$ cat src/rtl/osc_pkg.sv
// Shared capture-controller types: FSM state encoding and trigger edge selection.
// Latency: n/a (types and constants only).
// Backpressure: n/a.
package osc_pkg;

    typedef enum logic [1:0] {
        ST_IDLE    = 2'd0,
        ST_ARMED   = 2'd1,
        ST_CAPTURE = 2'd2,
        ST_DONE    = 2'd3
    } cap_state_t;

    localparam logic EDGE_RISE = 1'b0;
    localparam logic EDGE_FALL = 1'b1;

endpackage : osc_pkg

$ cat src/rtl/trigger_detect.sv
// Level-crossing trigger: previous-sample register plus threshold comparator.
// Latency: trig_o is combinational on the current sample against the registered previous one.
// Backpressure: none; only valid samples seen while enabled update the history.
module trigger_detect
    import osc_pkg::*;
#(
    parameter int DATA_SIZE = 4
) (
    input  logic                 clk_i,
    input  logic                 rst_i,
    input  logic                 clear_i,
    input  logic                 enable_i,
    input  logic                 sample_valid_i,
    input  logic [DATA_SIZE-1:0] sample_i,
    input  logic                 trig_edge_i,
    input  logic [DATA_SIZE-1:0] trig_level_i,
    output logic                 trig_o
);

    logic [DATA_SIZE-1:0] prev;
    logic                 prev_vld;
    logic                 above_now;
    logic                 above_prev;

    // Track the last valid sample seen while armed; a new arm forgets history.
    always_ff @(posedge clk_i or negedge rst_i) begin
        if (!rst_i) begin
            prev     <= '0;
            prev_vld <= 1'b0;
        end else if (clear_i) begin
            prev_vld <= 1'b0;
        end else if (enable_i && sample_valid_i) begin
            prev     <= sample_i;
            prev_vld <= 1'b1;
        end
    end

    // Crossing needs both the current and the previous sample to be valid.
    always_comb begin
        above_now  = (sample_i >= trig_level_i);
        above_prev = (prev >= trig_level_i);
        trig_o     = 1'b0;
        if (enable_i && sample_valid_i && prev_vld) begin
            if (trig_edge_i == EDGE_RISE) trig_o = !above_prev && above_now;
            else                          trig_o = above_prev && !above_now;
        end
    end

endmodule : trigger_detect

$ cat src/rtl/capture_ctrl.sv
// Oscilloscope-style capture: arm, wait for level crossing or timeout, write CAPTURE_LEN samples.
// Latency: an accepted sample appears on w_inc_o/w_data_o one cycle later.
// Backpressure: a sample offered while fifo_full_i is high is dropped and flagged in overrun_o.
module capture_ctrl
    import osc_pkg::*;
#(
    parameter int DATA_SIZE    = 4,
    parameter int CAPTURE_LEN  = 8,
    parameter int AUTO_TIMEOUT = 1000
) (
    input  logic                 clk_i,
    input  logic                 rst_i,
    input  logic [DATA_SIZE-1:0] sample_i,
    input  logic                 sample_valid_i,
    input  logic                 arm_i,
    input  logic                 abort_i,
    input  logic                 auto_en_i,
    input  logic                 trig_edge_i,
    input  logic [DATA_SIZE-1:0] trig_level_i,
    input  logic                 fifo_full_i,
    output logic                 w_inc_o,
    output logic [DATA_SIZE-1:0] w_data_o,
    output logic                 busy_o,
    output logic                 done_o,
    output logic                 overrun_o,
    output logic                 auto_trig_o
);

    localparam int SCNT_W = $clog2(CAPTURE_LEN + 1);
    localparam int TCNT_W = $clog2(AUTO_TIMEOUT + 1);
    localparam logic [SCNT_W-1:0] SCNT_LAST = SCNT_W'(CAPTURE_LEN);
    localparam logic [TCNT_W-1:0] TCNT_LAST = TCNT_W'(AUTO_TIMEOUT - 1);

    cap_state_t        state;
    cap_state_t        state_nxt;
    logic [SCNT_W-1:0] scnt;
    logic [TCNT_W-1:0] tcnt;
    logic              trig;
    logic              arm_go;
    logic              timeout_hit;
    logic              capture_sel;
    logic              accept;
    logic              drop;
    logic              cap_full;

    trigger_detect #(
        .DATA_SIZE (DATA_SIZE)
    ) u_trig (
        .clk_i          (clk_i),
        .rst_i          (rst_i),
        .clear_i        (arm_go),
        .enable_i       (state == ST_ARMED),
        .sample_valid_i (sample_valid_i),
        .sample_i       (sample_i),
        .trig_edge_i    (trig_edge_i),
        .trig_level_i   (trig_level_i),
        .trig_o         (trig)
    );

    // Qualify arm/timeout/accept. The trigger sample itself is captured from ARMED;
    // once the count reaches CAPTURE_LEN no further sample is taken while heading to DONE.
    always_comb begin
        cap_full    = (scnt == SCNT_LAST);
        arm_go      = arm_i && !abort_i && ((state == ST_IDLE) || (state == ST_DONE));
        timeout_hit = (state == ST_ARMED) && auto_en_i && !trig && (tcnt == TCNT_LAST);
        capture_sel = ((state == ST_CAPTURE) && !cap_full) || ((state == ST_ARMED) && trig);
        accept      = capture_sel && sample_valid_i && !fifo_full_i;
        drop        = capture_sel && sample_valid_i && fifo_full_i;
    end

    // State register.
    always_ff @(posedge clk_i or negedge rst_i) begin
        if (!rst_i) state <= ST_IDLE;
        else        state <= state_nxt;
    end

    // Next-state logic; abort overrides every other transition.
    always_comb begin
        state_nxt = state;
        case (state)
            ST_IDLE:    if (arm_i) state_nxt = ST_ARMED;
            ST_ARMED:   if (trig || timeout_hit) state_nxt = ST_CAPTURE;
            ST_CAPTURE: if (cap_full) state_nxt = ST_DONE;
            ST_DONE:    if (arm_i) state_nxt = ST_ARMED;
            default:    state_nxt = ST_IDLE;
        endcase
        if (abort_i) state_nxt = ST_IDLE;
    end

    // Status outputs decoded straight from the state.
    always_comb begin
        busy_o = (state == ST_ARMED) || (state == ST_CAPTURE);
        done_o = (state == ST_DONE);
    end

    // Sample and timeout counters, restarted on every arm.
    always_ff @(posedge clk_i or negedge rst_i) begin
        if (!rst_i) begin
            scnt <= '0;
            tcnt <= '0;
        end else if (arm_go) begin
            scnt <= '0;
            tcnt <= '0;
        end else begin
            if (accept) scnt <= scnt + SCNT_W'(1);
            if ((state == ST_ARMED) && auto_en_i && !timeout_hit) tcnt <= tcnt + TCNT_W'(1);
        end
    end

    // Sticky status flags, cleared on arm.
    always_ff @(posedge clk_i or negedge rst_i) begin
        if (!rst_i) begin
            overrun_o   <= 1'b0;
            auto_trig_o <= 1'b0;
        end else if (arm_go) begin
            overrun_o   <= 1'b0;
            auto_trig_o <= 1'b0;
        end else begin
            if (drop)        overrun_o   <= 1'b1;
            if (timeout_hit) auto_trig_o <= 1'b1;
        end
    end

    // Registered FIFO write port; data holds between writes.
    always_ff @(posedge clk_i or negedge rst_i) begin
        if (!rst_i) begin
            w_inc_o  <= 1'b0;
            w_data_o <= '0;
        end else begin
            w_inc_o <= accept;
            if (accept) w_data_o <= sample_i;
        end
    end

endmodule : capture_ctrl

$ cat config.mk
export PLATFORM = ihp-sg13g2
export DESIGN_NAME = capture_ctrl
export DESIGN_NICKNAME = d
export VERILOG_FILES = /design/src/rtl/osc_pkg.sv /design/src/rtl/trigger_detect.sv /design/src/rtl/capture_ctrl.sv
export SDC_FILE = /design/constraint.sdc
export NUM_CORES = 1
export LEC_CHECK = 0
export ABC_AREA = 1
export BUFFER_PORTS_ARGS = -buffer_cell sg13g2_buf_2
export CORE_MARGIN = 24
export CORE_UTILIZATION = 60
export DETAILED_ROUTE_END_ITERATION = 6
export GPL_TIMING_DRIVEN = 0
export PLACE_DENSITY_LB_ADDON = 0.12
export SYNTH_ARGS = -nofsm -noshare
export SYNTH_HDL_FRONTEND = slang
export SYNTH_SLANG_ARGS = --single-unit
$ cat constraint.sdc
create_clock -name clk_i -period 2.5 [get_ports clk_i]
set_input_delay 0.5 -clock clk_i [delete_from_list [all_inputs] [get_ports clk_i]]
set_output_delay 0.5 -clock clk_i [all_outputs]
set_load 0.01 [all_outputs]
## Word-level counts from Yosys, hierarchy flattened

Cells that the tools add are included.
Widths: inputs -> output; s select.

| word-level totals | value |
|---|---|
| register bits | 28 |
| output and inout bits | 9 |
| word-level logic and storage cells | 74 |

| operators by class | value |
|---|---|
| mux-type cells | 17 |
| reduce and logical (&&, ||, !) cells | 35 |
| equal/unequal tests | 8 |
| add/sub/neg operators | 2 |
| $lt $le $gt $ge | 2 |
| bitwise operators | 1 |

Operators with widths:

| operator | count |
|---|---|
| $mux 10 | 2 |
| $logic_and 1x1->1 | 15 |
| $add 10x1->10 const B | 1 |
| $eq 10x10->1 const B | 1 |
| $reduce_bool 2->1 | 5 |
| $ge 4x4->1 | 2 |
| $mux 1 | 8 |
| $mux 2 | 4 |
| $mux 4 | 2 |
| $logic_not 1->1 | 7 |
| $ne 3x3->1 const B | 2 |
| $pmux 2 s3 | 1 |
| $add 4x1->4 const B | 1 |
| $eq 2x2->1 const B | 2 |
| $eq 4x4->1 const B | 1 |
| $logic_or 1x1->1 | 4 |
| $ne 3x1->1 const B | 1 |
| $reduce_and 3->1 | 1 |
| $eq 2x1->1 const B | 1 |
| $logic_not 2->1 | 1 |
| $reduce_and 2->1 | 1 |
| $reduce_or 2->1 | 1 |
| $not 1->1 | 1 |

## Depth between registers and ports, before layout

Gate-level depths: netlist of run 1.

| logic depth | value |
|---|---|
| depth in word-level cells | 12 |
| gate-level depth with buffers | 15 |
| gate-level depth less buffers | 15 |

## Hierarchy

A second synthesis of run 1 with hierarchy kept.

| unflattened totals | value |
|---|---|
| cell total of the unflattened synthesis | 214 |
| area total of the unflattened synthesis | 2,972.0 sq um |

By module, submodules not included:

| module | seq. area each (sq um) | cells an instance | instances | area an instance (sq um) |
|---|---|---|---|---|
| capture_ctrl | 1,126.7 | 148 | 1 | 2,170.0 |
| trigger_detect | 244.9 | 66 | 1 | 802.0 |

## Least setup slack after synthesis of run 1

OpenSTA, ideal clock, no wires.

| timing path | value |
|---|---|
| path type | input-to-reg |
| from | input sample_i[3] |
| to | register w_data_o[0] |
| arrival | 1.295 ns |
| library setup time | 0.127 ns |
| data required time | 2.373 ns |
| path buffers | 1 |
| cell stages on the path | 10 |
| slack | 1.078 ns |
| cells stage by stage | inv_1 > nand2_1 > a21oi_1 > nand3_1 > nand2_1 > nand2_2 > nand2_2 > nand3_1 > buf_4 > o21ai_1 |

| between the ends | value |
|---|---|
| cells in the longest elaborated chain, start to end | 9 |
| elaborated cells between the ends (all ways) | 10 |

Ends and longest elaborated chain:

| item | line | text |
|---|---|---|
| start: declaration | capture_ctrl.sv:13 | `input logic [DATA_SIZE-1:0] sample_i,` |
| $ge 4x4->1 * | trigger_detect.sv:40 | `above_now = (sample_i >= trig_level_i);` |
| $logic_not 1->1 | trigger_detect.sv:45 | `else trig_o = above_prev && !above_now;` |
| $logic_and 1x1->1 | trigger_detect.sv:45 |  |
| $mux 1 * | trigger_detect.sv:44 | `if (trig_edge_i == EDGE_RISE) trig_o = !above_prev && above_now;` |
| $mux 1 * | trigger_detect.sv:43 | `if (enable_i && sample_valid_i && prev_vld) begin` |
| $logic_and 1x1->1 * | capture_ctrl.sv:66 | `capture_sel = ((state == ST_CAPTURE) && !cap_full) \|\| ((state == ST_ARMED) && trig);` |
| $logic_or 1x1->1 * | capture_ctrl.sv:66 |  |
| $logic_and 1x1->1 * (2 in a row) | capture_ctrl.sv:67 | `accept = capture_sel && sample_valid_i && !fifo_full_i;` |
| end signal: assignment | capture_ctrl.sv:131 | `if (accept) w_data_o <= sample_i;` |
| end: declaration | capture_ctrl.sv:22 | `output logic [DATA_SIZE-1:0] w_data_o,` |

Every way passes the cells marked *; elsewhere a longest branch is shown, timed or not.
A chain may end at the register's enable or synchronous reset.

## Worst setup path in the final report of run 1

| timing path | value |
|---|---|
| from | input trig_level_i[3] |
| to | register w_data_o[0] |

| between the ends | value |
|---|---|
| cells in the longest elaborated chain, start to end | 9 |
| elaborated cells between the ends (all ways) | 12 |

Ends and longest elaborated chain:

| item | line | text |
|---|---|---|
| start: declaration | capture_ctrl.sv:19 | `input logic [DATA_SIZE-1:0] trig_level_i,` |
| $ge 4x4->1 (on tied branches) | trigger_detect.sv:41, trigger_detect.sv:40 |  |
| $logic_not 1->1 (on tied branches) | trigger_detect.sv:44, trigger_detect.sv:45 |  |
| $logic_and 1x1->1 (on tied branches) | trigger_detect.sv:44, trigger_detect.sv:45 |  |
| $mux 1 * | trigger_detect.sv:44 |  |
| $mux 1 * | trigger_detect.sv:43 |  |
| $logic_and 1x1->1 * | capture_ctrl.sv:66 |  |
| $logic_or 1x1->1 * | capture_ctrl.sv:66 |  |
| $logic_and 1x1->1 * (2 in a row) | capture_ctrl.sv:67 |  |

Marks and branches as above.

==> results.yml, run 1 <==
drt:
  detail_route.first_pass.iterations: 4
  avgViaCountPerCell: 5.83
  detail_route.wirelength_um: 5200
  route.detailed.wl_per_inst_um: 21.4
  vias: 1416
  drt_drc_violations_left: 0
  postRouteAntennaNets: 0
  first_iter_violations: 83
global_route:
  global_route.usage.total_pct: 5.44
  antenna_found_initial: 0
  grt_start_max_net_pins: 9
  globalRoute.totalOverflow: 0
  global_route.usage.metal2_pct: 14.6
  vias_in_the_first_global_route: 1368
  globalRoutemetal4Util_pct: 0
  grt_first_pass_wirelength_um: 8370
  grt-busiest-layer: "Metal2"
  use_metal3_pct: 7.95
sta:
  worst_slew_pin_slew_ns: 0.274
  final_hold_viol_count: 0
  worst_clock_skew_ns: 0.0143
  finalSetupViolations: 0
  maxSlewHeadroom_pct: 89.1
  grt_setup_unrepaired: "no"
  timing_max_transition_violations_final: 0
  finalWorstSetupSlack_ns: 0.829
  layout_worst_path_cycle_share_pct: 66.8
  post-route-min-period_ns: 1.67
  achievable-frequency_ghz: 0.599
  setup_tns_ns: 0
  fanout_violations: 0
die:
  chipHeight_um: 117
  design.die.area_mm2: 0.0137
  number_of_standard_cell_rows_in_the_floorplan: 17
  die_x_um: 117
  ioPinCount: 25
  floorplan.tapcells: 0
  floorplan_core_area_mm2: 0.00444
  initial_utilization_pct: 64.8
synth:
  synth-main-ff-cell: "sg13g2_dfrbpq_1"
  ys_types: 24
  netlist_top_cells_area: "sg13g2_dfrbpq_1, sg13g2_nand2_1, sg13g2_nand3_1"
  post-synth-top-count-cell: "sg13g2_nand2_1"
  post_synth_inst_count: 205
  synth.largest_area_cell: "sg13g2_dfrbpq_1"
  synthesis.area_per_instance_um2: 14.0
  number_of_synthesis_warnings: 1
  synth_largest_type_area_fraction_pct: 47.7
  syn_nets: 221
  mappedNetlistArea_mm2: 0.00288
  synth_commonest_cells: "sg13g2_nand2_1, sg13g2_dfrbpq_1, sg13g2_inv_1"
  synth_seq_cells: 28
  ys_seq_area_share_pct: 47.7
setup_path:
  critical_path_peak_fanout: 8
  timing.critical_path.to_type: "register"
  worstSetupStartpointType: "primary input"
  required_ns: 2.57
  worst-setup-path-type: "in -> reg"
  cp.arrival_ns: 1.74
cts:
  clock_sink_count: 28
  clkTransAtPathRegs_ns: 0.07
  post-cts-setup-buffers: 0
  clock_tree.buffer_depth: 2
  htree_levels: 2
  root_buffer: "sg13g2_buf_2"
  cts_made_buffers: 5
  worstSkewPairLatency_ns: 0.21
  cts_repair_resize_count: 0
  holdBufCountCts: 0
  cts_tree: "done"
hold_path:
  min-delay-path-class: "reg -> reg"
finish:
  antenna_cells_inserted: 0
  n_fill_cell: 211
  layout.nets: 261
  areaGrowthSynthToFinish_pct: 11.4
  drive_gt1_share_pct: 18.9
  final_cell_count_no_fill: 243
pwr:
  pwr_density_cell_mw_per_mm2: 419
  fin_total_pwr_mw: 1.34
  total_leakage_power_nw: 93.6
  vdd.ir_drop.worst_v: 0.00284
placement:
  routabilityCongestion: 0.517
  detailedPlacementHpwl_um: 4320
  place_ws_ns: 0.627
  place_inst: 238
  buffer_ports.inserted: 24
run:
  maxcap_violations: 0
run_status:
  run_status: "finished, final reports clean"
worst max-delay path: stages:
cell and delay, ns:
sg13g2_buf_2 0.09, sg13g2_xor2_1 0.11, sg13g2_nor2_1 0.08, sg13g2_nand2_1 0.07, sg13g2_nand2_1 0.05, sg13g2_nor2_1 0.05, sg13g2_nor2b_2 0.05, sg13g2_nand2_2 0.08
sg13g2_nand2_2 0.05, sg13g2_nand3_1 0.19, sg13g2_buf_4 0.15, sg13g2_buf_1 0.16, sg13g2_o21ai_1 0.12
cell type report:
| class | instances | area, µm² | area share [%] |
|---|---|---|---|
| inverters | 25 | 149 | 4.64 |
| clock buffers | 5 | 45.4 | 1.41 |
| flip-flops and latches | 28 | 1370 | 42.8 |
| repair buffers | 33 | 283 | 8.83 |
| multi-input cells | 150 | 1330 | 41.6 |
| plain buffers | 2 | 23.6 | 0.736 |
cells in the final DEF, fill, tap and decap left out, types with 3 or more instances in the layout:
cell type	Yosys	routed
sg13g2_a21oi_1	8	8
sg13g2_buf_1	0	9
sg13g2_buf_2	1	30
sg13g2_dfrbpq_1	28	28
sg13g2_inv_1	22	22
sg13g2_nand2_1	61	61
sg13g2_nand2_2	5	5
sg13g2_nand3_1	16	16
sg13g2_nor2_1	17	17
sg13g2_nor2_2	3	3
sg13g2_nor2b_1	4	4
sg13g2_nor3_1	3	3
sg13g2_o21ai_1	12	12
sg13g2_xnor2_1	6	6
sg13g2_xor2_1	6	6
flip-flops by register name (all words and copies together), names as in the netlist:
signal and flops:
w_data_o 4, state 2, overrun_o 1, w_inc_o 1
tcnt 10, u_trig.prev_vld 1, u_trig.prev 4, scnt 4
auto_trig_o 1
power breakdown:
part | total (mW) | switching (mW) | internal (mW)
Sequential | 0.828 | 0.0526 | 0.775
Clock | 0.128 | 0.0880 | 0.0405
Combinational | 0.386 | 0.230 | 0.156
per-layer routing:
metal   vias up  wire length [µm]
Metal2      636              2860
Metal3       40              2130
Metal4        0               217
Metal5        -                 0
Metal1      740                 -
cells by family (layout without fill, tap and decap cells):
kind of cell | Yosys count | after routing | synth area share [%]
DFF | 28 | 28 | 47.7
xor gates and xnor gates | 12 | 12 | 6.05
and+or+nand+nor | 117 | 117 | 33.5
buffers and inverters | 27 | 65 | 5.99
AOI/OAI and AO/OA | 21 | 21 | 6.75
path summary, 6_finish.rpt:
kind	startpoint	slack (ns)	to	cells past startpoint
setup reg to reg	state[0]$_DFFE_PN0P_	0.88	w_data_o[0]$_DFFE_PN0P_	12
setup / recovery	trig_level_i[3]	0.83	w_data_o[0]$_DFFE_PN0P_	13
hold reg to reg	w_data_o[2]$_DFFE_PN0P_	0.30	w_data_o[2]$_DFFE_PN0P_	2
max in group asynchronous	rst_i	1.64	u_trig.prev[3]$_DFFE_PN0P_	3
min in group asynchronous	rst_i	0.77	tcnt[8]$_DFFE_PN0P_	3
hold / removal	w_data_o[2]$_DFFE_PN0P_	0.30	w_data_o[2]$_DFFE_PN0P_	2
through the flow:
stage	area [µm²]	hold WS (ns)	util, %
after floorplan	2880	0.268	-
after global placement	3100	0.277	69.7
after detailed placement	3160	0.280	71.2
after CTS	3210	0.303	72.2
after global routing	3210	0.313	72.2
final	3210	0.298	72.2
Power figures use the tool's default switching activity.
==> inputs of run 2 (changes only) <==
- CORE_UTILIZATION: 60 -> 57
- clock period: 2.5 -> 1.7 ns (I/O delays scaled with it)
==> results.yml, run 2 (synthesized netlist as in run 1, its figures left out) <==
global_route:
  vias_in_the_first_global_route: 1350
  grt_start_max_net_pins: 9
  grt_first_pass_wirelength_um: 8130
  antenna_found_initial: 0
  global_route.usage.total_pct: 5.18
  globalRoute.totalOverflow: 0
hold_path:
  min-delay-path-class: "reg -> reg"
  min-delay-start: "overrun_o$_DFFE_PN0P_"
  whs_endpoint: "overrun_o$_DFFE_PN0P_"
  hold_depth: 2
cts:
  root_buffer: "sg13g2_buf_4"
  holdBufCountCts: 0
  cts_tree: "done"
  clock_sink_count: 28
  clkTransAtPathRegs_ns: 0.05
  htree_levels: 2
  cts_made_buffers: 5
  clock_tree.buffer_depth: 2
  worstSkewPairLatency_ns: 0.20
sta:
  layout_worst_path_cycle_share_pct: 88.8
  worst_clock_skew_ns: 0.00439
  timing_max_transition_violations_final: 0
  fanout_violations: 0
  post-route-min-period_ns: 1.51
  finalSetupViolations: 0
  final_hold_viol_count: 0
  grt_setup_unrepaired: "no"
  worst_slew_pin_slew_ns: 0.233
  achievable-frequency_ghz: 0.663
  maxSlewHeadroom_pct: 90.7
setup_path:
  path_delay_family: "simple AND/OR/NAND/NOR gates"
  critical_path.most_common_cell: "sg13g2_nand2_2"
  worst_r2r_startpoint: "state[0]$_DFFE_PN0P_"
  timing.critical_path.to_type: "register"
  critical-path-slowest-cell: "sg13g2_dfrbpq_1"
  timing.rr.end: "w_data_o[1]$_DFFE_PN0P_"
  worst-setup-path-type: "reg -> reg"
  worstSetupStartpointType: "register"
  depth_of_the_critical_timing_path_with_buffers_and_inverters_included: 12
  required_ns: 1.76
  cp.arrival_ns: 1.57
  reg2reg_slack_ns: 0.19
  cp_cell_sequence: "inv_4, nor2_2, nand2_2, buf_2, nor2_2, nor2b_2, nand2_2, nand2_2, nand3_1, buf_4, buf_1, o21ai_1"
  ff2ff_path_depth: 12
  timing.critical_path.slowest_cell_delay_ns: 0.22
  critical_path_peak_fanout: 8
  crit_buf_inv: 4
drt:
  vias: 1359
  drt_drc_violations_left: 0
  detail_route.first_pass.iterations: 4
  route.detailed.wl_per_inst_um: 19.8
  postRouteAntennaNets: 0
  first_iter_violations: 53
  avgViaCountPerCell: 5.44
  detail_route.wirelength_um: 4940
run_status:
  run_status: "finished, final reports clean"
die:
  die_x_um: 119
  ioPinCount: 25
  number_of_standard_cell_rows_in_the_floorplan: 18
  design.die.area_mm2: 0.0142
  initial_utilization_pct: 59.5
  floorplan_core_area_mm2: 0.00483
  floorplan.tapcells: 0
  chipHeight_um: 119
pwr:
  pwr_density_cell_mw_per_mm2: 621
  total_leakage_power_nw: 113
  fin_total_pwr_mw: 2.04
  vdd.ir_drop.worst_v: 0.0157
placement:
  buffer_ports.inserted: 24
  routabilityCongestion: 0.524
  detailedPlacementHpwl_um: 4010
  place_inst: 238
finish:
  layout.nets: 268
  regMostFlops: "tcnt"
  n_fill_cell: 247
  areaGrowthSynthToFinish_pct: 14.2
  largest_register_ff_count: 10
  mostFrequentLayoutCells: "sg13g2_nand2_1, sg13g2_dfrbpq_1, sg13g2_buf_2"
  drive_gt1_share_pct: 19.2
  layout_commonest_cell: "sg13g2_nand2_1"
  post_layout_util_pct: 68.0
  final_cell_count_no_fill: 250
  antenna_cells_inserted: 0
run:
  maxcap_violations: 0
-- run 2: worst max-delay path by stage --
stage / from / slack (ns) / end
floorplan: sample_i[3] / 0.44 / w_data_o[0]$_DFFE_PN0P_
global placement: sample_i[0] / 0.18 / w_data_o[0]$_DFFE_PN0P_
detailed placement: trig_level_i[3] / -0.07 / w_data_o[1]$_DFFE_PN0P_
CTS: state[0]$_DFFE_PN0P_ / 0.02 / w_data_o[1]$_DFFE_PN0P_
global route: state[0]$_DFFE_PN0P_ / 0.02 / w_data_o[1]$_DFFE_PN0P_
finish: state[0]$_DFFE_PN0P_ / 0.19 / w_data_o[1]$_DFFE_PN0P_
-- run 2: worst min-delay path: stages, from the launching register on --
cell and delay (ns):
sg13g2_dfrbpq_1 0.18, sg13g2_inv_1 0.03, sg13g2_a21oi_1 0.05
-- run 2: report_power, final --
part	internal, mW	total [mW]	switching, mW
clock network	0.109	0.241	0.132
registers	1.15	1.22	0.0723
logic	0.243	0.581	0.338
-- run 2: what timing repair did --
| item | in CTS | in global routing |
|---|---|---|
| setup endpoints to repair | 0 | 12 |
| hold endpoints to repair | 0 | 0 |
| gates resized for setup | 0 | 2 |
| setup buffers | 0 | 7 |
-- run 2: metrics by stage --
stage,setup TNS [ns],cell area (µm²),hold slack (ns),setup WS [ns]
floorplan,0,2880,0.268,0.438
global placement,0,3100,0.278,0.182
detailed placement,-0.223,3160,0.281,-0.0706
CTS,0,3230,0.288,0.0158
global route,0,3290,0.294,0.0221
finish,0,3290,0.293,0.191
-- run 2: layer usage --
| metal | vias to the layer above | routed length, µm | global-route usage (%) | share of wire [%] |
|---|---|---|---|---|
| Metal5 | - | 0 | 0 | 0 |
| Metal4 | 0 | 160 | 0.201 | 3.2 |
| Metal3 | 29 | 2080 | 7.83 | 42 |
| Metal2 | 571 | 2700 | 13.4 | 55 |
| Metal1 | 759 | - | - | - |
-- run 2: area by class of cell --
type / count / area [µm²] / area share (%)
Sequential cell: 28 / 1370 / 41.7
Multi-Input combinational cell: 150 / 1330 / 40.6
Timing Repair Buffer: 40 / 337 / 10.3
Inverter: 25 / 149 / 4.53
Clock buffer: 5 / 72.6 / 2.21
Buffer: 2 / 23.6 / 0.717
